<file path="src/rtl/ms_timer_sched_pkg.sv">
// ms_timer_sched_pkg: shared definitions for the millisecond timer scheduler.
//   state_t          scheduler states IDLE/RUN/FIN
//   TICK_DIV_50M_1MS CLK50M cycles per 1 ms tick
//   rr_pick          one-hot round-robin pick from up to 8 requests, searching upward from ptr with wrap
package ms_timer_sched_pkg;
    typedef enum logic [1:0] {IDLE = 2'd0, RUN = 2'd1, FIN = 2'd2} state_t;
    localparam int TICK_DIV_50M_1MS = 50000;
    // Walks the offsets from the far end back to ptr so the last hit is the nearest one.
    function automatic logic [7:0] rr_pick(input logic [7:0] req, input logic [2:0] ptr, input int n);
        logic [7:0] g;
        logic [2:0] j;
        g = '0;
        for (int i = n - 1; i >= 0; i--) begin
            j = 3'((int'(ptr) + i) % n);
            if (req[j]) g = 8'(1) << j;
        end
        return g;
    endfunction
endpackage

</file>
<file path="src/rtl/ms_timer_sched_if.sv">
// ms_timer_sched_if: requester-side bus of the shared ms timer.
//   req  level request per client      dur  packed per-client durations in ms
//   gnt  one-hot current owner         done one-cycle completion pulse
//   busy a grant is active
//   master: client side, slave: scheduler side
interface ms_timer_sched_if #(parameter int NREQ = 4, parameter int DUR_W = 10);
    logic [NREQ-1:0]       req;
    logic [NREQ*DUR_W-1:0] dur;
    logic [NREQ-1:0]       gnt;
    logic [NREQ-1:0]       done;
    logic                  busy;
    modport master(output req, dur, input gnt, done, busy);
    modport slave(input req, dur, output gnt, done, busy);
endinterface

</file>
<file path="src/rtl/ms_timer_sched_prescaler.sv">
// ms_prescaler: counts 0..TICK_DIV-1 while enabled and flags the wrap cycle.
//   CLK50M clock, RSTN async active-low reset
//   clr    synchronous clear to 0 (wins over en)
//   en     count enable
//   wrap   high during the enabled cycle in which the count is TICK_DIV-1
module ms_prescaler #(
    parameter int TICK_DIV = 50000,
    parameter int PW       = 16
) (
    input  logic CLK50M,
    input  logic RSTN,
    input  logic clr,
    input  logic en,
    output logic wrap
);
    logic [PW-1:0] cnt;
    assign wrap = en && cnt == PW'(TICK_DIV - 1);
    always_ff @(posedge CLK50M or negedge RSTN)
        if (!RSTN) cnt <= '0;
        else cnt <= clr || wrap ? '0 : en ? cnt + 1'b1 : cnt;
endmodule

</file>
<file path="src/rtl/ms_timer_sched.sv">
// ms_timer_sched: one millisecond countdown timer shared round-robin among NREQ requesters.
//   CLK50M   system clock
//   RSTN     async active-low reset; a run in progress is discarded without DONE
//   bus      slave side of ms_timer_sched_if (req, dur in; gnt, done, busy out)
//   TICK_1MS one-cycle pulse per ms tick while running; present only with
//            MS_TIMER_SCHED_TICK_OUT_EN defined
module ms_timer_sched
    import ms_timer_sched_pkg::*;
#(
    parameter int NREQ     = 4,
    parameter int DUR_W    = 10,
    parameter int TICK_DIV = TICK_DIV_50M_1MS,
    parameter int PW       = 16
) (
    input logic CLK50M,
    input logic RSTN,
    ms_timer_sched_if.slave bus
`ifdef MS_TIMER_SCHED_TICK_OUT_EN
    , output logic TICK_1MS
`endif
);
    state_t state, state_n;
    logic [NREQ-1:0] gnt, gnt_n, done, done_n, pick;
    logic busy, busy_n, tick;
    logic [2:0] idx, idx_n, ptr, ptr_n, pick_idx, ptr_nxt;
    logic [DUR_W-1:0] rem, rem_n, dur_sel;

    assign bus.gnt  = gnt;
    assign bus.done = done;
    assign bus.busy = busy;

    // Prescaler restarts from 0 on every grant because it is held clear outside RUN.
    ms_prescaler #(.TICK_DIV(TICK_DIV), .PW(PW)) u_pre (
        .CLK50M(CLK50M),
        .RSTN(RSTN),
        .clr(state != RUN),
        .en(state == RUN),
        .wrap(tick)
    );

    always_comb begin
        pick = NREQ'(rr_pick(8'(bus.req), ptr, NREQ));
        pick_idx = '0;
        dur_sel = '0;
        for (int i = 0; i < NREQ; i++)
            if (pick[i]) begin
                pick_idx = 3'(i);
                dur_sel = bus.dur[i*DUR_W +: DUR_W];
            end
    end

    assign ptr_nxt = idx == 3'(NREQ - 1) ? '0 : idx + 3'd1;

    // Abort is checked before completion so a dropped request never sees DONE.
    always_comb begin
        state_n = state;
        gnt_n = gnt;
        done_n = '0;
        busy_n = busy;
        rem_n = rem;
        idx_n = idx;
        ptr_n = ptr;
        case (state)
            IDLE:
                if (|bus.req) begin
                    state_n = RUN;
                    gnt_n = pick;
                    idx_n = pick_idx;
                    rem_n = dur_sel;
                    busy_n = 1'b1;
                end
            RUN:
                if (~|(bus.req & gnt)) begin
                    state_n = IDLE;
                    gnt_n = '0;
                    busy_n = 1'b0;
                    ptr_n = ptr_nxt;
                end else if (rem == '0 || (tick && rem == DUR_W'(1))) begin
                    state_n = FIN;
                    gnt_n = '0;
                    done_n = gnt;
                end else if (tick) rem_n = rem - 1'b1;
            FIN: begin
                state_n = IDLE;
                busy_n = 1'b0;
                ptr_n = ptr_nxt;
            end
            default: begin
                state_n = IDLE;
                gnt_n = '0;
                busy_n = 1'b0;
            end
        endcase
    end

    always_ff @(posedge CLK50M or negedge RSTN)
        if (!RSTN) begin
            state <= IDLE;
            gnt <= '0;
            done <= '0;
            busy <= 1'b0;
            rem <= '0;
            idx <= '0;
            ptr <= '0;
        end else begin
            state <= state_n;
            gnt <= gnt_n;
            done <= done_n;
            busy <= busy_n;
            rem <= rem_n;
            idx <= idx_n;
            ptr <= ptr_n;
        end

`ifdef MS_TIMER_SCHED_TICK_OUT_EN
    logic tick_q;
    assign TICK_1MS = tick_q;
    always_ff @(posedge CLK50M or negedge RSTN)
        if (!RSTN) tick_q <= 1'b0;
        else tick_q <= tick;
`endif
endmodule

</file>
<file path="src/flat_wrapper.sv">
// flat-port wrapper written by rule: the top's interface ports become plain ports
module ms_timer_sched_flat import ms_timer_sched_pkg::*;
#(
    parameter int NREQ     = 4,
    parameter int DUR_W    = 10,
    parameter int TICK_DIV = TICK_DIV_50M_1MS,
    parameter int PW       = 16
)
  (CLK50M, RSTN, bus_req, bus_dur, bus_gnt, bus_done, bus_busy);
  ms_timer_sched_if #(.NREQ(NREQ), .DUR_W(DUR_W)) bus_i ();
  input logic CLK50M;
  input logic RSTN;
  input wire logic [$bits(bus_i.req)-1:0] bus_req;
  input wire logic [$bits(bus_i.dur)-1:0] bus_dur;
  output wire logic [$bits(bus_i.gnt)-1:0] bus_gnt;
  output wire logic [$bits(bus_i.done)-1:0] bus_done;
  output wire logic [$bits(bus_i.busy)-1:0] bus_busy;
  assign bus_i.req = bus_req;
  assign bus_i.dur = bus_dur;
  assign bus_gnt = bus_i.gnt;
  assign bus_done = bus_i.done;
  assign bus_busy = bus_i.busy;
  ms_timer_sched #(.NREQ(NREQ), .DUR_W(DUR_W), .TICK_DIV(TICK_DIV), .PW(PW)) u_core (.CLK50M(CLK50M), .RSTN(RSTN), .bus(bus_i));
endmodule
</file>
<file path="config.mk">
export PLATFORM = ihp-sg13g2
export DESIGN_NAME = ms_timer_sched_flat
export DESIGN_NICKNAME = d
export VERILOG_FILES = /design/src/rtl/ms_timer_sched_pkg.sv /design/src/rtl/ms_timer_sched_if.sv /design/src/rtl/ms_timer_sched_prescaler.sv /design/src/rtl/ms_timer_sched.sv /design/src/flat_wrapper.sv
export SDC_FILE = /design/constraint.sdc
export NUM_CORES = 1
export LEC_CHECK = 0
export BUFFER_PORTS_ARGS = -buffer_cell sg13g2_buf_2
export CAP_MARGIN = 20
export CORE_MARGIN = 35
export CORE_UTILIZATION = 40
export DETAILED_ROUTE_END_ITERATION = 10
export GPL_ROUTABILITY_DRIVEN = 0
export HOLD_SLACK_MARGIN = 0.12
export SLEW_MARGIN = 20
export SYNTH_ARGS = -nofsm -noshare
export SYNTH_HDL_FRONTEND = slang
export SYNTH_SLANG_ARGS = --single-unit
</file>
<file path="constraint.sdc">
create_clock -name CLK50M -period 1.3 [get_ports CLK50M]
set_clock_uncertainty 0.1 [all_clocks]
set_input_delay 0.195 -clock CLK50M [delete_from_list [all_inputs] [get_ports CLK50M]]
set_output_delay 0.195 -clock CLK50M [all_outputs]
set_load 0.05 [all_outputs]
</file>
Word-level counts from Yosys, hierarchy flattened

Cells that the tools add are included.
W data, S select, Z words.

Register bits after elaboration: 41
Bits of input ports: 46
Output and inout bits: 9
Logic and storage cells: 102

Add/sub/neg operators: 6
Magnitude comparators: 4
Equal/unequal tests: 12
Shift-type cells: 4
Muxes and demuxes: 43
Bitwise gates (word level): 5
Reduce and logical (&&, ||, !) cells: 20

Operators by type and width:

| cell                    | number |
|---|---|
| $mux W10                | 8 |
| $mux W4                 | 10 |
| $mux W16                | 2 |
| $pmux W10 S2            | 1 |
| $add A16 B1 Y16 const B | 1 |
| $eq A16 B16 Y1 const B  | 1 |
| $mux W2                 | 7 |
| $lt A3 B4 Y1 const B    | 3 |
| $pmux W4 S3             | 1 |
| $shl A1 B3 Y4 const A   | 3 |
| $eq A10 B1 Y1 const B   | 1 |
| $logic_not A10 Y1       | 1 |
| $sub A10 B1 Y10 const B | 1 |
| $bmux W1 S3             | 3 |
| $ne A2 B1 Y1 const B    | 4 |
| $pmux W2 S2             | 2 |
| $reduce_and A2 Y1       | 4 |
| $reduce_or A4 Y1        | 2 |
| $mux W1                 | 7 |
| $reduce_bool A2 Y1      | 3 |
| $reduce_or A2 Y1        | 3 |
| $reduce_and A5 Y1       | 1 |
| $add A2 B1 Y2 const B   | 2 |
| $add A2 B2 Y2 const B   | 2 |
| other kinds (15)        | 21 |

Depth between registers and ports, before layout

Gate-level depths: netlist (run 1).

Depth after elaboration: 15
Gate-level depth with buffers: 8
Mapped depth without buffers: 7

Hierarchy

A second synthesis (run 1) with hierarchy kept.

Cells, all modules: 284
Area total of the unflattened synthesis: 4546.5 um^2

By module, submodules not included:

| module         | times used | cells each | area an instance (um^2) | sequential area each (um^2) |
|---|---|---|---|---|
| ms_timer_sched | 1          | 197        | 3056.9                  | 1224.7 |
| ms_prescaler   | 1          | 87         | 1489.6                  | 783.8 |

Least setup slack after synthesis (run 1)

OpenSTA, ideal clock, no wires.

Path kind: reg2reg
Start point: register u_core.u_pre.cnt[0]
End point: register u_core.rem[5]
Setup time: 0.119 ns
Arrival: 1.188 ns
Data required time: 1.081 ns
Setup slack: -0.107 ns
Cell stages (with the launch flop): 7
Buffers on the path: 1
Clock period less this slack: 1.407 ns
Path through: dfrbpq_1 > nand4_1 > or4_1 > o21ai_1 > buf_8 > nand3_1 > a21o_1

Word-level cells in the longest chain between the ends: 6
Elaborated cells between the ends (all ways): 7
Classes of those cells: 3 x eq/ne; 4 x reduce/logical

RTL lines:

| item                          | RTL line                       | source |
|---|---|---|
| start, declared               | ms_timer_sched_prescaler.sv:16 | `logic [PW-1:0] cnt;` |
| start signal, assigned        | ms_timer_sched_prescaler.sv:20 | `else cnt <= clr \|\| wrap ? '0 : en ? cnt + 1'b1 : cnt;` |
| $eq A16 B16 Y1 *              | ms_timer_sched_prescaler.sv:17 | `assign wrap = en && cnt == PW'(TICK_DIV - 1);` |
| $logic_and A1 B1 Y1 *         | ms_timer_sched_prescaler.sv:17 |  |
| $logic_and A1 B1 Y1           | ms_timer_sched.sv:78           | `end else if (rem == '0 \|\| (tick && rem == DUR_W'(1))) begin` |
| $logic_or A1 B1 Y1            | ms_timer_sched.sv:78           |  |
| $ne A2 B2 Y1 (no line)        | -                              |  |
| $reduce_and A5 Y1 (no line) * | -                              |  |
| end signal, assigned          | ms_timer_sched.sv:110          | `rem <= rem_n;` |
| end, declared                 | ms_timer_sched.sv:26           | `logic [DUR_W-1:0] rem, rem_n, dur_sel;` |

Every way passes the cells marked *; elsewhere a longest branch is shown, timed or not.
A chain may end at the register's enable or synchronous reset.

Final worst setup path (run 1)

Start point: register u_core.rem[9]
End point: register u_core.rem[9]

Word-level cells in the longest chain between the ends: 5
Elaborated cells between the ends (all ways): 11
Classes of those cells: 1 x add/sub; 2 x eq/ne; 4 x mux; 4 x reduce/logical

RTL lines:

| item                                                     | RTL line |
|---|---|
| $sub A10 B1 Y10 / $eq A10 B1 Y1 (equally long branches)  | ms_timer_sched.sv:82, ms_timer_sched.sv:78 |
| $mux W10 / $logic_and A1 B1 Y1 (equally long branches)   | ms_timer_sched.sv:82, ms_timer_sched.sv:78 |
| $mux W10 / $logic_or A1 B1 Y1 (equally long branches)    | ms_timer_sched.sv:78 |
| $mux W10 / $ne A2 B2 Y1 (equally long branches)          | - |
| $pmux W10 S2 / $reduce_and A5 Y1 (equally long branches) | - |

Parallel ways exist; a longest one is shown, timed or not. The select of a mux whose other input is x is not followed.

==> results of run 1 <==
## sequential cells by signal, summed over array words and instances (netlist names)
register          flops
u_core.bus.busy       1
u_core.bus.done       4
u_core.u_pre.cnt     16
u_core.bus.gnt        4
u_core.state          2
u_core.rem           10
u_core.idx            2
u_core.ptr            2
## what timing repair did
action	CTS	global route
pin swaps	25	19
hold endpoints to repair	3	0
hold buffers	1	0
gates resized for setup	10	11
setup buffers	6	7
endpoints found under the setup margin	21	28
cloned	0	0
## worst min-delay path by stage
stage                        startpoint                   to  depth (start not counted)
finish                      bus_dur[13]        u_core.rem[3]                          4
global route                bus_dur[28]        u_core.rem[8]                          4
CTS                         bus_dur[13]        u_core.rem[3]                          4
detailed placement        u_core.idx[0]        u_core.ptr[0]                          1
global placement          u_core.idx[0]        u_core.ptr[0]                          1
floorplan           u_core.u_pre.cnt[0]  u_core.u_pre.cnt[0]                          1
## layer usage
layer,up-vias,global-route usage [%],share of wire [%]
Metal5,-,0,0
Metal4,0,0.0864,4.4
Metal3,78,7.06,38
Metal2,1157,13.3,57
Metal1,1316,-,-
## Yosys cell counts, types with 6 or more instances
library cell,n
nand2b_1,6
and2_1,12
a22oi_1,18
o21ai_1,27
dfrbpq_1,41
a21o_1,14
xnor2_1,7
nand3_1,7
xor2_1,10
nand2_1,16
inv_1,12
a221oi_1,9
buf_1,7
nor2_1,28
## power groups by stage
stage / clock network, W / logic, W / registers, W
3_3_place_gp: 0 / 0.00197 / 0.00234
4_1_cts: 0.000574 / 0.00209 / 0.00233
2_1_floorplan: 0 / 0.000997 / 0.00249
6_report: 0.000562 / 0.00213 / 0.00234
3_5_place_dp: 0 / 0.00199 / 0.00235
5_1_grt: 0.000621 / 0.00234 / 0.00236
## worst register-to-register path, delay by kind of cell (launching register included)
| kind | cells | stage delay [ps] |
|---|---|---|
| AO/OA/AOI/OAI | 3 | 280 |
| buffers and inverters | 1 | 120 |
| flip-flops | 1 | 190 |
| AND/OR/NAND/NOR | 3 | 600 |
## cell families after synthesis
family                 count (synthesis)  synth area share [%]
buffers and inverters                 22                  3.69
AND/OR/NAND/NOR                      109                  23.9
AO/OA/AOI/OAI                         74                  19.1
XOR/XNOR                              17                  5.84
flip-flops                            41                  47.5
## per-stage QoR
step	std cells	total power [W]
after floorplan	263	0.00348
after detailed placement	406	0.00434
after global placement	406	0.00432
after CTS	428	0.00500
final	432	0.00503
after global routing	432	0.00532
## layout make-up
type	instances	area, um2
Timing Repair Buffer	162	1460
Sequential cell	41	2020
Fill cell	555	4270
Clock inverter	7	38.1
Inverter	13	76.2
Multi-Input combinational cell	200	2110
Clock buffer	9	131
==> out/summary.txt, run 1 <==
WP data required - 1300 ps
Gr ovfl total - 0
CTS clock-pin slew for the worst setup and hold paths - 40 ps
Stages on worst setup path - 7
Syn nets - 309
PD cells - 863 nW/um2
Top-area cell type share of the netlist area - 47.5%
Fin crit period - 1420 ps
Global-route wire length before repair - 17.0 mm
Slowest stage delay, CP - 250 ps
CTS max path bufs - 2
Tap Cells - 0
Maximum vdd drop - 0.00614 V
Initial antenna violation count - 0
Gr usage total - 4.94%
Critical path type - reg -> reg
Violated checks - negative setup slack
Synth Flop Type - dfrbpq_1
Yosys warns - 1
Total CTS buffers - 9
CTS Root Buffer Type - buf_4
Initial Util - 41.9%
DR iter-0 viols - 202
Largest cells by area after synthesis - dfrbpq_1 47%, o21ai_1 5.8%, nor2_1 4.8%, a22oi_1 4.6%, a21o_1 4.2%
Worst-Skew Late Latency - 230 ps
Via Count - 2551
Share of cells above drive strength 1 - 24.8%
Worst Max-Slew Pin Slew - 232 ps
Cell mode on critical path - o21ai_1
Clock Power Share - 11.2%
Most common cell after layout, fill and taps aside - buf_1
CP Capture Type - register
Final instance area - 5830 um2
Hold slack - 173 ps
Worst EP arrival - 1410 ps
Synth-to-layout area growth - 37.8%
TritonCTS Sinks - 41
CP endpoint - u_core.rem[9]
Residual DRC - 0
CP max stage cell - or4_1
Crit path buf inv count - 1
IO Pins - 55
Worst R2R Start - u_core.rem[9]
Number of global-route vias before repair - 2534
Cell Area, Synth - 4230 um2
RSZ-0062 raised after global routing - yes
Rel. slew slack - 90.8%
Register share of total power - 46.5%
Router iterations before antenna repair - 4
Post-synth cell types - 30
DP Worst Slack - -89.2 ps
R2R setup slack - -120 ps
Fin nets - 473
Area after DPL - 5480 um2
Htree depth - 3
Core Rows - 26
Synth area leader - dfrbpq_1
Sw Share - 32.0%
Leakage - 299 nW
Top delay family on crit path - simple AND/OR/NAND/NOR gates
Slew Viols, Final - 0
Fin crit share - 109%
Metal4 WL - 493 um
Sequential fraction of the synthesis area - 47.5%
Max-fanout violation count - 0
DP HPWL - 9.03 mm
Routed WL - 11.3 mm
Setup TNS Final - -1390 ps
DRT Metal2 WL - 6.43 mm
Hold WC Path Type - in -> reg
Setup violators final - 20
Status - finished with violations
Setup crit start - u_core.rem[9]
Fmax - 707 MHz
Number of diodes - 0
Worst R2R End - u_core.rem[9]
Vias per cell - 5.91
DR WL/cell - 26.0 um
TritonCTS clock tree - built
Largest net degree at the start of global routing - 9
Final hold vios - 0
Most frequent cells in the layout - 80 x buf_1, 71 x buf_2, 37 x dfrbpq_1
Metal3 routed WL - 4.33 mm
Worst Path Max Fanout - 5
Worst-path cell chain - or4_1, nor4_2, nand4_1, a21oi_2, buf_8, o21ai_1, o21ai_1
Mapped Cells - 263
Internal power - 0.00342 W
Die H - 173 um
Final core utilization - 57.7%
Max Cap Viol - 0
PnR worst setup slack - -115 ps
R2R depth - 7
IO Port Bufs - 54
Syn avg cell area - 16.1 um2
Die X - 173 um
Startpoint Class - register
Core ar. - 10100 um2
DIE AREA - 29900 um2
ANT nets after route - 0
Combinational power share - 42.3%
Flops & latches, synth - 41
Net Switching - 0.00161 W
(Power assumes the default switching activity.)
==> run 2, diff against run 1 <==
Settings changed: CORE_MARGIN 35 to 24, CTS_BUF_LIST from default to sg13g2_buf_16, SLEW_MARGIN 20 to 10.
==> out/summary.txt, run 2 (synthesis results as in run 1) <==
Status - finished with violations (unchanged)
Violated checks - negative setup slack (unchanged)
PD cells - 993 nW/um2 (was 863 nW/um2)
IO Pins - 55 (unchanged)
RSZ-0062 raised after global routing - yes (unchanged)
Global-route wire length before repair - 15.8 mm (was 17.0 mm)
Initial antenna violation count - 0 (unchanged)
Top Registers - u_core.u_pre.cnt x16, u_core.rem x10 (unchanged)
R2R setup slack - -140 ps (was -120 ps)
Die X - 151 um (was 173 um)
CTS clock-pin slew for the worst setup and hold paths - 20 ps (was 40 ps)
Slew Viols, Final - 0 (unchanged)
Critical path type - reg -> reg (unchanged)
Worst Max-Slew Pin Slew - 213 ps (was 232 ps)
Hold WC Path Type - in -> async (was in -> reg)
Leakage - 300 nW (was 299 nW)
TritonCTS clock tree - built (unchanged)
# hold bufs at CTS - 0 (was 1)
Max Cap Viol - 0 (unchanged)
Setup crit start - u_core.rem[9] (unchanged)
Fin crit period - 1440 ps (was 1420 ps)
DRT Metal2 WL - 5.97 mm (was 6.43 mm)
IO Port Bufs - 54 (unchanged)
Setup violators final - 20 (unchanged)
Most frequent cells in the layout - 73 x buf_1, 61 x buf_2, 36 x dfrbpq_1 (was 80 x buf_1, 71 x buf_2, 37 x dfrbpq_1)
Fill count - 559 (was 555)
Worst Path Max Fanout - 5 (unchanged)
Top Metal Used - Metal5 (was Metal4)
Gr ovfl total - 0 (unchanged)
Gr usage total - 6.32% (was 4.94%)
Largest net degree at the start of global routing - 9 (unchanged)
Register with the most flip-flops - u_core.u_pre.cnt (unchanged)
Vias per cell - 5.92 (was 5.91)
Fin crit share - 110% (was 109%)
Worst R2R Start - u_core.rem[9] (unchanged)
Core ar. - 10100 um2 (unchanged)
Die H - 151 um (was 173 um)
Initial Util - 41.9% (unchanged)
Max FFs per register - 16 (unchanged)
DIE AREA - 22700 um2 (was 29900 um2)
Fin nets - 453 (was 473)
PnR worst setup slack - -136 ps (was -115 ps)
DR WL/cell - 25.4 um (was 26.0 um)
ANT nets after route - 0 (unchanged)
Rel. slew slack - 91.5% (was 90.8%)
WP data required - 1220 ps (was 1300 ps)
Core Rows - 26 (unchanged)
Number of global-route vias before repair - 2445 (was 2534)
Via Count - 2438 (was 2551)
Worst-Skew Late Latency - 160 ps (was 230 ps)
Maximum vdd drop - 0.00844 V (was 0.00614 V)
Share of cells above drive strength 1 - 22.8% (was 24.8%)
Synth-to-layout area growth - 39.3% (was 37.8%)
Setup TNS Final - -1570 ps (was -1390 ps)
Worst EP arrival - 1350 ps (was 1410 ps)
Final hold vios - 0 (unchanged)
CP Capture Type - register (unchanged)
Fmax - 696 MHz (was 707 MHz)
TritonCTS Sinks - 41 (unchanged)
Most common cell after layout, fill and taps aside - buf_1 (unchanged)
CTS max path bufs - 2 (unchanged)
DP Worst Slack - -106 ps (was -89.2 ps)
Router iterations before antenna repair - 4 (unchanged)
DP HPWL - 8.38 mm (was 9.03 mm)
Tap Cells - 0 (unchanged)
Routed WL - 10.5 mm (was 11.3 mm)
Total power - 0.00585 W (was 0.00503 W)
Startpoint Class - register (unchanged)
Metal3 routed WL - 4.10 mm (was 4.33 mm)
Max-fanout violation count - 0 (unchanged)
Metal4 WL - 376 um (was 493 um)
Htree depth - 3 (unchanged)
DR iter-0 viols - 172 (was 202)
CTS Root Buffer Type - buf_16 (was buf_4)
Residual DRC - 0 (unchanged)
Total CTS buffers - 9 (unchanged)
Number of diodes - 0 (unchanged)
[run 2: final cells by class]
class	instances	area, um2	share of cell area (%)
flip-flops and latches	41	2020	34.2
inverters	13	76.2	1.29
multi-input cells	200	2100	35.6
clock inverters	7	38.1	0.647
clock buffers	9	408	6.93
repair buffers	142	1250	21.3
[run 2: power breakdown]
| part | internal, W | switching, W |
|---|---|---|
| clock | 0.00102 | 0.000433 |
| combinational | 0.000874 | 0.00116 |
| sequential | 0.00221 | 0.000156 |
| total | 0.00411 | 0.00175 |
[run 2: routing by layer]
metal   up-vias  global-route usage [%]
Metal1     1280                       -
Metal2     1100                    17.1
Metal3       54                    9.05
Metal4        4                   0.103
Metal5        -                       0
[run 2: path summary, 6_finish.rpt]
path | depth (start not counted) | endpoint
setup / recovery | 7 | u_core.rem[6]
hold / removal | 1 | u_core.rem[7]
setup reg to reg | 7 | u_core.rem[6]
hold reg to reg | 1 | u_core.ptr[0]
max in group asynchronous | 3 | u_core.bus.gnt[1]
min in group CLK50M | 1 | u_core.ptr[0]
[run 2: through the flow]
step | std cells | area (um2) | hold WS [ps] | utilization, %
6_report | 412 | 5890 | 192 | 58.4
5_1_grt | 412 | 5890 | 203 | 58.4
4_1_cts | 409 | 5840 | 187 | 57.8
3_5_place_dp | 390 | 5330 | 196 | 52.8
3_3_place_gp | 390 | 5330 | 192 | 52.8
2_1_floorplan | 263 | 4230 | 160 | -
[run 2: worst max-delay path, cell delays in order, from the launching register on]
cell and delay [ps]:
dfrbpq_1 170, or4_1 240, nor4_2 160, nand4_1 200
a21oi_2 170, buf_8 120, o21ai_1 70, o21ai_1 60
[run 2: timing repair]
item | CTS | global route
setup buffers | 3 | 5
pin swaps | 23 | 12
resized for setup | 8 | 7
endpoints found under the setup margin | 20 | 30
hold endpoints to repair | 0 | 0
